[config.mk]
export PLATFORM = ihp-sg13g2
export DESIGN_NAME = hazard_stall_controller
export DESIGN_NICKNAME = d
export VERILOG_FILES = /design/src/rtl/hazard_pkg.sv /design/src/rtl/hazard_stall_controller_md_sequencer.sv /design/src/rtl/hazard_stall_controller.sv
export SDC_FILE = /design/constraint.sdc
export NUM_CORES = 1
export LEC_CHECK = 0
export ABC_CLOCK_PERIOD_IN_PS = 1300
export BUFFER_PORTS_ARGS = -buffer_cell sg13g2_buf_4
export CAP_MARGIN = 30
export CORE_MARGIN = 24
export CORE_UTILIZATION = 40
export DETAILED_ROUTE_END_ITERATION = 16
export GPL_TIMING_DRIVEN = 1
export PLACE_DENSITY = 0.77
export SYNTH_ARGS = -nofsm -noshare
export SYNTH_HDL_FRONTEND = slang
export SYNTH_SLANG_ARGS = --single-unit
[constraint.sdc]
create_clock -name clk -period 1.3 [get_ports clk]
set_clock_uncertainty 0.05 [all_clocks]
set_input_delay 0.13 -clock clk [delete_from_list [all_inputs] [get_ports clk]]
set_output_delay 0.13 -clock clk [all_outputs]
set_load 0.01 [all_outputs]
[src/rtl/hazard_pkg.sv]
// Shared types and constants for the hazard/stall path: mul/div FSM encoding,
// default mul/div latency and the hard-wired zero register.
package hazard_pkg;

   typedef enum logic [1:0] {
      StIdle = 2'd0,
      StBusy = 2'd1,
      StDone = 2'd2
   } md_state_t;

   localparam int unsigned MD_LATENCY_DEFAULT = 32;
   localparam logic [4:0]  REG_ZERO           = 5'd0;

endpackage

[src/rtl/hazard_stall_controller_md_sequencer.sv]
// Mul/div sequencer: holds the pipe front for MD_LATENCY cycles after a start,
// then emits a single-cycle done pulse before returning to idle.
module md_sequencer
   import hazard_pkg::*;
#(
   parameter int unsigned MD_LATENCY = MD_LATENCY_DEFAULT,
   parameter int unsigned CNT_W      = 8
) (
   input  logic clk,
   input  logic reset,
   input  logic start,
   output logic busy,
   output logic done
);

   md_state_t        state_q, state_d;
   logic [CNT_W-1:0] cnt_q, cnt_d;

   always_ff @(posedge clk or posedge reset) begin
      if (reset) begin
         state_q <= StIdle;
         cnt_q   <= '0;
      end else begin
         state_q <= state_d;
         cnt_q   <= cnt_d;
      end
   end

   always_comb begin
      state_d = state_q;
      cnt_d   = cnt_q;
      unique case (state_q)
         StIdle: begin
            if (start) begin
               cnt_d   = CNT_W'(MD_LATENCY - 1);
               state_d = StBusy;
            end
         end
         StBusy: begin
            if (cnt_q == '0) begin
               state_d = StDone;
            end else begin
               cnt_d = cnt_q - 1'b1;
            end
         end
         // start still reflects the finishing instruction here, so it is ignored
         StDone:  state_d = StIdle;
         default: state_d = StIdle;
      endcase
   end

   always_comb begin
      busy = 1'b0;
      done = 1'b0;
      if (!reset) begin
         busy = (state_q == StBusy);
         done = (state_q == StDone);
      end
   end

endmodule

[src/rtl/hazard_stall_controller.sv]
// Stall/flush controller for the 5-stage pipe: load-use and branch-operand hazards
// plus mul/div freeze. Optional perf counters under STALL_PERF_COUNT_EN.
module hazard_stall_controller
   import hazard_pkg::*;
#(
   parameter int unsigned MD_LATENCY = MD_LATENCY_DEFAULT,
   parameter int unsigned CNT_W      = 8
) (
   input  logic       clk,
   input  logic       reset,
   input  logic [4:0] rsD,
   input  logic [4:0] rtD,
   input  logic [4:0] rtE,
   input  logic [4:0] writeRegisterE,
   input  logic [4:0] writeRegisterM,
   input  logic       regWriteE,
   input  logic       memToRegE,
   input  logic       memToRegM,
   input  logic       branchD,
   input  logic       pcSrcD,
   input  logic       mdStartE,
   output logic       stallF,
   output logic       stallD,
   output logic       stallE,
   output logic       flushD,
   output logic       flushE,
   output logic       flushM,
   output logic       mdBusy,
   output logic       mdDone
`ifdef STALL_PERF_COUNT_EN
   ,
   output logic [31:0] stallCycles,
   output logic [15:0] mdOps
`endif
);

   logic lw_stall, br_stall, hz_stall, md_stall_active;
   logic br_from_e, br_from_m;

   md_sequencer #(
      .MD_LATENCY (MD_LATENCY),
      .CNT_W      (CNT_W)
   ) u_md_sequencer (
      .clk   (clk),
      .reset (reset),
      .start (mdStartE),
      .busy  (mdBusy),
      .done  (mdDone)
   );

   assign md_stall_active = mdBusy;

   always_comb begin
      lw_stall  = memToRegE && (rtE != REG_ZERO) && ((rtE == rsD) || (rtE == rtD));
      br_from_e = regWriteE && (writeRegisterE != REG_ZERO) &&
                  ((writeRegisterE == rsD) || (writeRegisterE == rtD));
      br_from_m = memToRegM && (writeRegisterM != REG_ZERO) &&
                  ((writeRegisterM == rsD) || (writeRegisterM == rtD));
      br_stall  = branchD && (br_from_e || br_from_m);
      hz_stall  = lw_stall || br_stall;
   end

   // mul/div freeze dominates: E must keep its contents, so no bubbles behind it
   always_comb begin
      stallF = 1'b0;
      stallD = 1'b0;
      stallE = 1'b0;
      flushD = 1'b0;
      flushE = 1'b0;
      flushM = 1'b0;
      if (!reset) begin
         stallF = hz_stall || md_stall_active;
         stallD = hz_stall || md_stall_active;
         stallE = md_stall_active;
         flushE = hz_stall && !md_stall_active;
         flushD = pcSrcD && !hz_stall && !md_stall_active;
         flushM = md_stall_active;
      end
   end

`ifdef STALL_PERF_COUNT_EN
   logic [31:0] stall_cycles_q;
   logic [15:0] md_ops_q;

   always_ff @(posedge clk or posedge reset) begin
      if (reset) begin
         stall_cycles_q <= '0;
         md_ops_q       <= '0;
      end else begin
         if (stallF) stall_cycles_q <= stall_cycles_q + 32'd1;
         if (mdDone) md_ops_q       <= md_ops_q + 16'd1;
      end
   end

   assign stallCycles = stall_cycles_q;
   assign mdOps       = md_ops_q;
`endif

endmodule

# Word-level counts from Yosys, hierarchy flattened
# Cells that the tools add are included.
[word_totals]
word_cells = 52
out_inout_bits = 8
ff_bits = 10
in_bits = 33
[classes]
n_eq_ne = 11
n_addsub = 1
mux = 12
n_reduce_logical = 26
[ops]
columns = ["operator", "n"]
rows = [
  ["== test 5 bit", 6],
  ["two-way mux 8 bit", 2],
  ["case mux 8 bit (2 select lines)", 1],
  ["nonzero test 5 bit", 3],
  ["logical AND 1 bit", 10],
  ["logical NOT 8 bit", 1],
  ["subtractor 8 x 1 -> 8 bit, second input constant", 1],
  ["logical OR 1 bit", 6],
  ["two-way mux 1 bit", 6],
  ["two-way mux 2 bit", 2],
  ["!= test 2 bit, second input constant", 2],
  ["case mux 2 bit (2 select lines)", 1],
  ["AND reduction 3 bit", 1],
  ["== test 2 x 1 -> 1 bit, second input constant", 1],
  ["== test 2 bit, second input constant", 1],
  ["logical NOT 1 bit", 2],
  ["logical NOT 2 bit", 1],
  ["!= test 2 x 1 -> 1 bit, second input constant", 1],
  ["AND reduction 2 bit", 1],
  ["nonzero test 2 bit", 1],
]

# Longest topological paths before layout
# Gate-level depths: netlist of the first run.
[logic_depth]
ltp_word = 10
ltp_mapped = 7
depth_no_buf = 6

# Hierarchy
# From an unflattened synthesis of the first run, not the netlist that was laid out.
[unflattened]
hier_cells = 118
area_unflattened_um2 = 1692.8
[modules_own_cells]
columns = ["mod", "area_each_um2", "instances", "seq_area_each_um2", "cells_each"]
rows = [
  ["md_sequencer", 936.2, 1, 489.9, 56],
  ["hazard_stall_controller", 756.6, 1, 0.0, 62],
]

# Worst setup path after synthesis of the first run
# No wires, ideal clock.
[synth_path]
path_kind = "flip-flop to flip-flop"
startpoint = "register u_md_sequencer.cnt_q[0]"
endpoint = "register u_md_sequencer.cnt_q[5]"
period_less_slack_ps = 1013
required_time_ps = 1133
n_path_buf = 0
t_arrival_ps = 846
stages_incl_launch_ff = 6
path_slack_ps = 287
setup_time_ps = 117
cell_sequence = "dfrbpq_1 > or4_1 > nor4_2 > a21oi_2 > o21ai_1 > a21o_1"
[synth_via]
elab_chain_len = 3
word_cells_on_any_way = 6
classes_between = "1 x add/sub; 1 x eq/ne; 2 x mux; 2 x reduce/logical"
[synth_lines]
columns = ["item", "line", "rtl"]
rows = [
  ["start, declared", "hazard_stall_controller_md_sequencer.sv:17", "logic [CNT_W-1:0] cnt_q, cnt_d;"],
  ["start signal, assigned", "hazard_stall_controller_md_sequencer.sv:25", "cnt_q <= cnt_d;"],
  ["subtractor 8 x 1 -> 8 bit / logical NOT 8 bit (equally long branches)", "hazard_stall_controller_md_sequencer.sv:43, hazard_stall_controller_md_sequencer.sv:40", ""],
  ["two-way mux 8 bit / != test 2 bit (equally long branches)", "n/a", ""],
  ["case mux 8 bit (2 select lines) / AND reduction 3 bit (equally long branches)", "n/a", ""],
]
# Several ways; a longest one is shown, not always the timed one. The select of a mux whose other input is x is not followed.
# A chain may end at the register's enable or synchronous reset.

# Worst setup path after layout of the first run
# Same ends and word-level chain as after synthesis.

==> summary.md, run 1 <==
| Metric | Value |
|---|---|
| Status | `completed` |
| Setup WS pre-CTS | `0.1241 ns` |
| Largest buffer count on any clock path | `2` |
| Total number of placement rows | `16` |
| Most common cell after layout, fill and taps aside | `buf_4` |
| Estimated wirelength of the detail-placed design | `between 3000 and 4000 µm` |
| Per-instance average area after synthesis | `13.84 µm²` |
| Post-route insts no fill | `162` |
| R2R Setup Slk | `0.13 ns` |
| Clock buffers created by TritonCTS | `3` |
| Deepest level of the CTS H-tree | `1` |
| Leakage power | `around 110 nW` |
| Total of endpoints with negative setup slack in the final report | `0` |
| Die H | `roughly 110 µm` |
| Area of the die | `12580 µm²` |
| Seq/Total Area, Yosys | `0.2974` |
| Worst-path fanout max | `8` |
| Total Nets Final | `roughly 200` |
| Detail-routed net length per standard cell | `26.73 µm` |
| RSZ-0062 raised after global routing | `no` |
| Top library cells by usage in the layout, fill and taps aside | `buf_4, xor2_1, xnor2_1, nor3_1, dfrbpq_1` |
| Pwr Density | `538.0 nW/µm²` |
| Post-synthesis net count | `about 150` |
| Count of input and output buffers | `40` |
| Worst Setup End Kind | `flip-flop` |
| Syn. warnings | `1` |
| CTS tree | `done` |
| Tap cells | `0` |
| Drt first-iter violations | `43` |
| Vias | `939` |
| Peak supply drop | `6747 µV` |
| Per-cell via count in the routed design | `5.796` |
| Clk slew on worst S/H paths | `0.05 ns` |
| F_max | `between 800 and 900 MHz` |
| Minimum period implied by the final worst setup slack | `roughly 1.2 ns` |
| Cell Count Post-Placement | `~160` |
| FF+latch count, synth | `10` |
| Antenna diodes | `0` |
| Data arrival, critical path | `1.16 ns` |
| Worst slew slack as a fraction of its limit | `0.9182` |
| Cell count after synthesis | `119` |
| Count of nets left with antenna violations after detail routing | `0` |
| Largest net degree at the start of global routing | `9` |
| Worst setup SP type | `flip-flop` |
| Number of primary I/O pins | `a little over 40` |
| Sum of routed wire length over all layers | `4331 µm` |
| Number of slew-limit violations in the final report | `0` |
| Area delta synth->final | `37.56%` |
| Root Buffer | `buf_2` |
| Global-route wire length before repair | `between 6000 and 7000 µm` |
| Crit share post-route | `0.9004` |
| Number of remaining DRC errors | `0` |
| Total Neg Setup Slack | `0 ns` |
| First-pass iteration count of the detailed router | `4` |
| Overall track demand over capacity in global routing | `0.05080` |
| Number of global-route vias before repair | `about 1000` |
| Type of the setup path with the least slack | `reg -> reg` |
| Overflow left after global routing | `0` |
| Final RePlAce weighted congestion | `0.5243` |
| Count of clock tree sinks | `10` |
| Max-cap violation count | `0` |
| Worst-Margin Slew | `between 0.2 and 0.25 ns` |
| Starting utilization of the core area | `0.4267` |
| Max-fanout violation count | `0` |
| Floorplan Core Area | `3861 µm²` |
| Clk Latency, worst-skew pair | `0.16 ns` |
| Kind of path behind the tightest hold check | `in -> reg` |
| Mapped cell area | `1647 µm²` |
| Final worst slack | `0.1295 ns` |
| Width of the die | `112.2 µm` |
| Worst endpoint required time | `roughly 1.3 ns` |
| Fraction of layout instances using a drive strength above 1 | `0.3025` |
| Post-synth cell types | `25` |
| Antenna violations before repair | `0` |
| Final hold violation count | `0` |
[cells by family (layout without fill, tap and decap cells)]
kind of cell | Yosys count | in the layout | share of synthesized area
AO/OA/AOI/OAI | 19 | 19 | 0.1123
XOR/XNOR | 30 | 30 | 0.2643
buffers and inverters | 9 | 52 | 0.03304
flip-flops | 10 | 10 | 0.2974
AND/OR/NAND/NOR | 51 | 51 | 0.2930
[worst max-delay path: stages (launching register included)]
cell,delay (ns)
dfrbpq_1,0.22
or4_1,0.24
nor4_2,0.15
a21oi_2,0.18
o21ai_1,0.08
a21o_1,0.14
[routing by layer]
metal   global-route usage  vias to the layer above  wire length (µm)
Metal5                   0                        -                 0
Metal4                   0                        0                77
Metal3             0.07161                       19              1690
Metal2              0.1400                      418              2563
Metal1                   -                      502                 -
[power by group]
| group | switching, mW | internal [mW] |
|---|---|---|
| sequential | 0.0813 | 0.585 |
| combinational | 0.219 | 0.228 |
| clock | 0.0595 | 0.0458 |
[layout make-up]
cell class / count / area, µm²
clock buffer: 3 / 27.22
timing repair buffer: 43 / 602.4
multi-input combinational: 100 / 1114
fill: 228 / 1595
sequential: 10 / 489.9
inverter: 6 / 32.66
[per-stage QoR]
stage               instance area, µm²  power (mW)  hold WS (ns)    util
floorplan                         1647      0.9252        0.2251       -
global placement                  2228       1.093        0.2393  0.5771
detailed placement                2228       1.115        0.2464  0.5771
CTS                               2255       1.221        0.2106  0.5841
global route                      2266       1.296        0.2084  0.5869
finish                            2266       1.219        0.2208  0.5869
[flip-flops by register name, indices dropped and copies added (netlist names)]
name / cells
u_md_sequencer.state_q: 2
u_md_sequencer.cnt_q: 8
[final timing paths]
path / startpoint / to / cells after the start
max in group asynchronous: reset / u_md_sequencer.cnt_q[3] / 3
max: u_md_sequencer.cnt_q[0] / u_md_sequencer.cnt_q[5] / 5
min reg2reg: u_md_sequencer.cnt_q[7] / u_md_sequencer.cnt_q[7] / 2
min in group asynchronous: reset / u_md_sequencer.cnt_q[0] / 2
min: mdStartE / u_md_sequencer.cnt_q[2] / 3
max reg2reg: u_md_sequencer.cnt_q[0] / u_md_sequencer.cnt_q[5] / 5
[synthesized netlist by cell type]
cell / n / area, µm²
inv_1: 6 / 32.66
and4_1: 1 / 14.52
nand2b_1: 3 / 27.22
nor2_1: 8 / 58.06
a21oi_2: 1 / 14.52
a22oi_1: 2 / 21.70
a21oi_1: 6 / 54.43
or2_2: 1 / 10.89
nor3_1: 10 / 90.72
nand2_1: 6 / 43.55
xor2_1: 18 / 261.3
nand3_1: 9 / 81.65
a21o_1: 1 / 12.70
or4_1: 2 / 29.03
dfrbpq_1: 10 / 489.9
buf_1: 3 / 21.77
nor3_2: 1 / 16.33
nor2b_1: 3 / 27.22
xnor2_1: 12 / 174.2
o21ai_1: 9 / 81.65
nor4_1: 3 / 32.66
nand2_2: 1 / 10.89
and2_1: 1 / 9.072
or2_1: 1 / 9.072
nor4_2: 1 / 21.77
[what timing repair did]
| action | CTS | global route |
|---|---|---|
| hold buffers | 0 | 0 |
| setup endpoints to repair | 0 | 1 |
| resized for setup | 0 | 1 |
| setup buffers | 0 | 0 |
Note: power is estimated with default switching activity, not from simulation.
==> inputs of run 2 (changes only) <==
--- a/config.mk
+++ b/config.mk
@@ -13,6 +13,7 @@
 export DETAILED_ROUTE_END_ITERATION = 16
 export GPL_TIMING_DRIVEN = 1
 export PLACE_DENSITY = 0.77
+export RECOVER_POWER = 50
 export SYNTH_ARGS = -nofsm -noshare
 export SYNTH_HDL_FRONTEND = slang
 export SYNTH_SLANG_ARGS = --single-unit
==> run 2 against run 1 <==
  * Cell count unchanged
  * Clock-buffer cell count unchanged
  * Combinational power about the same
  * Global-route usage unchanged
  * Sequential cell count unchanged
  * Critical path depth unchanged
  * Die area unchanged
  * Sequential power about the same
  * Worst hold slack about the same
==> summary.md, run 2 (synthesis results as in run 1) <==
| Metric | Value |
|---|---|
| Drt first-iter violations | `43` |
| Sum of routed wire length over all layers | `between 4000 and 5000 µm` |
| Die H | `112.2 µm` |
| Peak supply drop | `6726 µV` |
| Filler cell count | `229` |
| Fin area | `2259 µm²` |
| Worst-path fanout max | `8` |
| Postcts setup bufs | `0` |
| Registers with the highest flip-flop counts | `u_md_sequencer.cnt_q x8, u_md_sequencer.state_q x2` |
| Crit share post-route | `0.9032` |
| Estimated wirelength of the detail-placed design | `3874 µm` |
| Register bank with the most flops | `u_md_sequencer.cnt_q` |
| Number of primary I/O pins | `41` |
| Number of global-route vias before repair | `1021` |
| Final hold violation count | `0` |
| First-pass iteration count of the detailed router | `4` |
| Count of clock tree sinks | `10` |
| Worst endpoint required time | `1.29 ns` |
| Largest net degree at the start of global routing | `9` |
| Total number of placement rows | `16` |
| Final RePlAce weighted congestion | `0.5243` |
| Status | `completed` |
| Tap cells | `0` |
| Minimum period implied by the final worst setup slack | `1.174 ns` |
| Number of remaining DRC errors | `0` |
| Largest buffer count on any clock path | `2` |
| Total Nets Final | `197` |
| Hold-fix buffer count after cts | `0` |
| Clk Latency, worst-skew pair | `0.16 ns` |
| Worst Setup End Kind | `flip-flop` |
| F_max | `approximately 850 MHz` |
| Antenna diodes | `0` |
| Worst-Margin Slew | `0.2041 ns` |
| Per-cell via count in the routed design | `5.846` |
| Cell breakdown of the critical path | `or4_1 > nor4_2 > a21oi_2 > o21ai_1 > a21o_1` |
| Starting utilization of the core area | `0.4267` |
| Floorplan Core Area | `3861 µm²` |
| Top library cells by usage in the layout, fill and taps aside | `buf_4, xor2_1, xnor2_1, nor3_1, dfrbpq_1` |
| Area delta synth->final | `37.11%` |
| Setup WS pre-CTS | `0.1241 ns` |
| Deepest level of the CTS H-tree | `1` |
| Area after DPL | `2228 µm²` |
| Total of cells resized after clock tree synthesis | `0` |
| Antenna violations before repair | `0` |
| Overflow left after global routing | `0` |
| Count of input and output buffers | `40` |
| Final worst slack | `around 0.13 ns` |
| Fraction of layout instances using a drive strength above 1 | `0.2901` |
| Worst slew slack as a fraction of its limit | `0.9186` |
| Leakage power | `roughly 110 nW` |
| Width of the die | `112.2 µm` |
| Clock buffers created by TritonCTS | `3` |
| RSZ-0062 raised after global routing | `no` |
| Clk slew on worst S/H paths | `roughly 0.050 ns` |
| Overall track demand over capacity in global routing | `0.05080` |
| Type of the setup path with the least slack | `reg -> reg` |
| Area occupied by registers | `489.9 µm²` |
| Kind of path behind the tightest hold check | `in -> reg` |
| Pwr Density | `between 500 and 600 nW/µm²` |
| Max-fanout violation count | `0` |
| Data arrival, critical path | `1.17 ns` |
| Peak per-stage delay on the critical path | `0.24 ns` |
| Number of slew-limit violations in the final report | `0` |
| Vias | `947` |
| Root Buffer | `buf_2` |
| Largest register FFs | `8` |
| Detail-routed net length per standard cell | `26.78 µm` |
| Area of the multi-input gates | `1114 µm²` |
| Area of the die | `around 13000 µm²` |
| Max-cap violation count | `0` |
| Count of nets left with antenna violations after detail routing | `0` |
| Total of endpoints with negative setup slack in the final report | `0` |
| CTS tree | `done` |
| Global-route wire length before repair | `between 6000 and 7000 µm` |
| Most common cell after layout, fill and taps aside | `buf_4` |
| Worst setup SP type | `flip-flop` |
| Total power | `1.219 mW` |
| Slowest CP cell | `or4_1` |
| Total Neg Setup Slack | `0 ns` |
[run 2: per-stage QoR]
step,hold WS [ns],util,std cells
after floorplan,0.2251,-,119
after global placement,0.2393,0.5771,159
after detailed placement,0.2464,0.5771,159
after CTS,0.2106,0.5841,162
after global routing,0.2084,0.5851,162
final,0.2213,0.5851,162
[run 2: path summary, 6_finish.rpt]
kind / depth (start not counted) / startpoint / to / slack [ns]
min reg2reg: 2 / u_md_sequencer.cnt_q[7] / u_md_sequencer.cnt_q[7] / 0.26
max in group asynchronous: 3 / reset / u_md_sequencer.cnt_q[7] / 0.67
min: 3 / mdStartE / u_md_sequencer.cnt_q[2] / 0.22
max reg2reg: 5 / u_md_sequencer.cnt_q[0] / u_md_sequencer.cnt_q[5] / 0.13
min in group asynchronous: 2 / reset / u_md_sequencer.cnt_q[0] / 0.28
max: 5 / u_md_sequencer.cnt_q[0] / u_md_sequencer.cnt_q[5] / 0.13
[run 2: routing by layer]
metal   vias to the layer above  track usage  wire length (µm)
Metal1                      502            -                 -
Metal2                      424       0.1400              2576
Metal5                        -            0                 1
Metal4                        2            0                58
Metal3                       19      0.07161              1702
[run 2: area by class of cell]
class | instances | share of cell area
Inverter | 6 | 0.01446
Multi-Input combinational cell | 100 | 0.4932
Timing Repair Buffer | 43 | 0.2635
Clock buffer | 3 | 0.01205
Sequential cell | 10 | 0.2169
[run 2: critical path, delay by kind of cell (launching register included)]
kind             cells  cell delay [ns]
AND/OR/NAND/NOR      2             0.39
flip-flops           1             0.22
AO/OA/AOI/OAI        3             0.40
[run 2: report_power, final]
part / internal (mW) / switching [mW]
clock network: 0.0458 / 0.0598
logic: 0.227 / 0.220
registers: 0.585 / 0.0817
total: 0.858 / 0.361
==> inputs of run 3 (changes only) <==
--- a/config.mk
+++ b/config.mk
@@ -8,11 +8,12 @@
 export ABC_CLOCK_PERIOD_IN_PS = 1300
 export BUFFER_PORTS_ARGS = -buffer_cell sg13g2_buf_4
 export CAP_MARGIN = 30
-export CORE_MARGIN = 24
-export CORE_UTILIZATION = 40
+export CORE_AREA = 24 24 87 90
+export CTS_CLUSTER_SIZE = 4
 export DETAILED_ROUTE_END_ITERATION = 16
+export DIE_AREA = 0 0 111 114
 export GPL_TIMING_DRIVEN = 1
-export PLACE_DENSITY = 0.77
+export PLACE_DENSITY = 0.8
 export RECOVER_POWER = 50
 export SYNTH_ARGS = -nofsm -noshare
 export SYNTH_HDL_FRONTEND = slang
==> run 3 against run 2 <==
  * Largest power group unchanged
  * Highest routed layer is now Metal4
  * First-iteration DRC count grew 9.3%
  * Wire length hardly changed
  * Non-clock buffer count is the same
  * Die area grew 0.56%
  * Combinational power is 2% lower
  * Clock-buffer cell count unchanged
  * Setup slack worse by 0.026 ns
==> summary.md, run 3 (synthesis results as in run 1) <==
| Metric | Value |
|---|---|
| Status | `completed` |
| Clk Latency, worst-skew pair | `between 0.15 and 0.2 ns` |
| Switch Pwr | `0.3540 mW` |
| First-pass iteration count of the detailed router | `4` |
| Sw frac | `0.2926` |
| Total Neg Setup Slack | `0 ns` |
| Filler cell count | `202` |
| Combinational power share | `0.363` |
| Area after DPL | `2228 µm²` |
| Kind of path behind the tightest hold check | `in -> reg` |
| Estimated wirelength of the detail-placed design | `3867 µm` |
| Deepest level of the CTS H-tree | `1` |
| Fin area | `2248 µm²` |
| Data arrival, critical path | `~1.0 ns` |
| Final RePlAce weighted congestion | `around 0.56` |
| Share of total power in the clock network | `0.090` |
| Crit share post-route | `0.9231` |
| Peak supply drop | `around 30000 µV` |
| Die H | `114 µm` |
| Total of endpoints with negative setup slack in the final report | `0` |
| Starting utilization of the core area | `0.4332` |
| Endpoint of the most critical setup path | `flushD` |
| Drt first-iter violations | `47` |
| Number of remaining DRC errors | `0` |
| Crit Reg-Reg Startpoint | `u_md_sequencer.cnt_q[0]` |
| Reg2Reg Capture Point | `u_md_sequencer.cnt_q[6]` |
| Number of cells traversed by the worst register-to-register path | `6` |
| Core Util, Final | `0.5911` |
| Worst setup SP type | `input pin` |
| Vias | `934` |
| Registers with the highest flip-flop counts | `u_md_sequencer.cnt_q x8, u_md_sequencer.state_q x2` |
| Largest net degree at the start of global routing | `9` |
| Total Nets Final | `197` |
| Cell Count Post-Placement | `~160` |
| Largest buffer count on any clock path | `2` |
| Global-route wire length before repair | `6753 µm` |
| Number of slew-limit violations in the final report | `0` |
| R2R Setup Slk | `between 0.15 and 0.2 ns` |
| Total number of placement rows | `16` |
| Detail-routed net length per standard cell | `26.81 µm` |
| Area delta synth->final | `36.45%` |
| Pwr Density | `538.3 nW/µm²` |
| Number of primary I/O pins | `41` |
| Fraction of layout instances using a drive strength above 1 | `0.2778` |
| Postcts setup bufs | `0` |
| Antenna diodes | `0` |
| Max-cap violation count | `0` |
| Root Buffer | `buf_2` |
| Portion of total power attributed to sequential cells | `0.547` |
| Post-route insts no fill | `162` |
| Type of the setup path with the least slack | `in -> out` |
| Total power | `1.210 mW` |
| Register bank with the most flops | `u_md_sequencer.cnt_q` |
| Launch point of the worst path | `writeRegisterE[0]` |
| Worst endpoint required time | `about 1.1 ns` |
| Floorplan Core Area | `~3800 µm²` |
| Cell-internal power | `0.8560 mW` |
| Worst Setup End Kind | `output port` |
| Worst-Margin Slew | `about 0.18 ns` |
| Leakage power | `114.4 nW` |
| F_max | `833.4 MHz` |
| Overflow left after global routing | `0` |
| Max-fanout violation count | `0` |
| Clk slew on worst S/H paths | `~0.060 ns` |
| Width of the die | `111 µm` |
| Final hold violation count | `0` |
| Overall track demand over capacity in global routing | `0.04906` |
| Worst-path fanout max | `3` |
| Per-cell via count in the routed design | `between 5 and 6` |
| Minimum period implied by the final worst setup slack | `about 1.2 ns` |
| Hold-fix buffer count after cts | `0` |
| Worst slew slack as a fraction of its limit | `0.9275` |
| Clock buffers created by TritonCTS | `3` |
| Total of cells resized after clock tree synthesis | `0` |
| Area of the die | `12650 µm²` |
| Sum of routed wire length over all layers | `4343 µm` |
| Most common cell after layout, fill and taps aside | `buf_4` |
| Count of input and output buffers | `40` |
| Number of global-route vias before repair | `995` |
| Tap cells | `0` |
| CTS tree | `done` |
| Count of nets left with antenna violations after detail routing | `0` |
| Top library cells by usage in the layout, fill and taps aside | `buf_4, xor2_1, xnor2_1, nor3_1, dfrbpq_1` |
| RSZ-0062 raised after global routing | `no` |
| Count of clock tree sinks | `10` |
| Antenna violations before repair | `0` |
| Largest register FFs | `8` |
[run 3: worst min path at each step]
stage | slack (ns) | start | depth (start not counted) | endpoint
3_3_place_gp | 0.24 | u_md_sequencer.cnt_q[7] | 2 | u_md_sequencer.cnt_q[7]
4_1_cts | 0.20 | mdStartE | 3 | u_md_sequencer.cnt_q[2]
6_report | 0.21 | mdStartE | 3 | u_md_sequencer.cnt_q[2]
5_1_grt | 0.22 | mdStartE | 3 | u_md_sequencer.cnt_q[2]
2_1_floorplan | 0.23 | u_md_sequencer.cnt_q[7] | 2 | u_md_sequencer.cnt_q[7]
3_5_place_dp | 0.25 | u_md_sequencer.cnt_q[7] | 2 | u_md_sequencer.cnt_q[7]
[run 3: through the flow]
stage / hold WS [ns] / setup slack (ns)
2_1_floorplan: 0.2251 / 0.2869
6_report: 0.2097 / 0.1000
3_3_place_gp: 0.2398 / 0.1626
5_1_grt: 0.2221 / 0.03295
4_1_cts: 0.2046 / 0.1080
3_5_place_dp: 0.2459 / 0.1176
[run 3: power by group through the flow]
stage	Clock, mW	Combinational, mW	Sequential, mW
6_report	0.109	0.439	0.662
5_1_grt	0.122	0.487	0.680
4_1_cts	0.110	0.443	0.663
3_5_place_dp	0	0.441	0.671
3_3_place_gp	0	0.425	0.666
2_1_floorplan	0	0.275	0.650
[run 3: layout make-up]
| cell class | instances | area (µm²) | area share |
|---|---|---|---|
| Sequential cell | 10 | 489.9 | 0.2179 |
| Inverter | 6 | 32.66 | 0.01453 |
| Timing Repair Buffer | 43 | 595.1 | 0.2647 |
| Multi-Input combinational cell | 100 | 1103 | 0.4907 |
| Clock buffer | 3 | 27.22 | 0.01211 |
[run 3: critical path, cell delays in order]
cell,delay [ns]
buf_4,0.07
nor4_1,0.20
nand2b_1,0.09
nand3_1,0.06
a21oi_1,0.05
nor3_2,0.14
and4_1,0.19
buf_4,0.10
[run 3: metal layers]
layer | up-vias | track usage | routed length, µm
Metal4 | 0 | 0.002700 | 108
Metal5 | - | 0 | 0
Metal2 | 418 | 0.1435 | 2645
Metal3 | 16 | 0.06195 | 1589
Metal1 | 500 | - | -
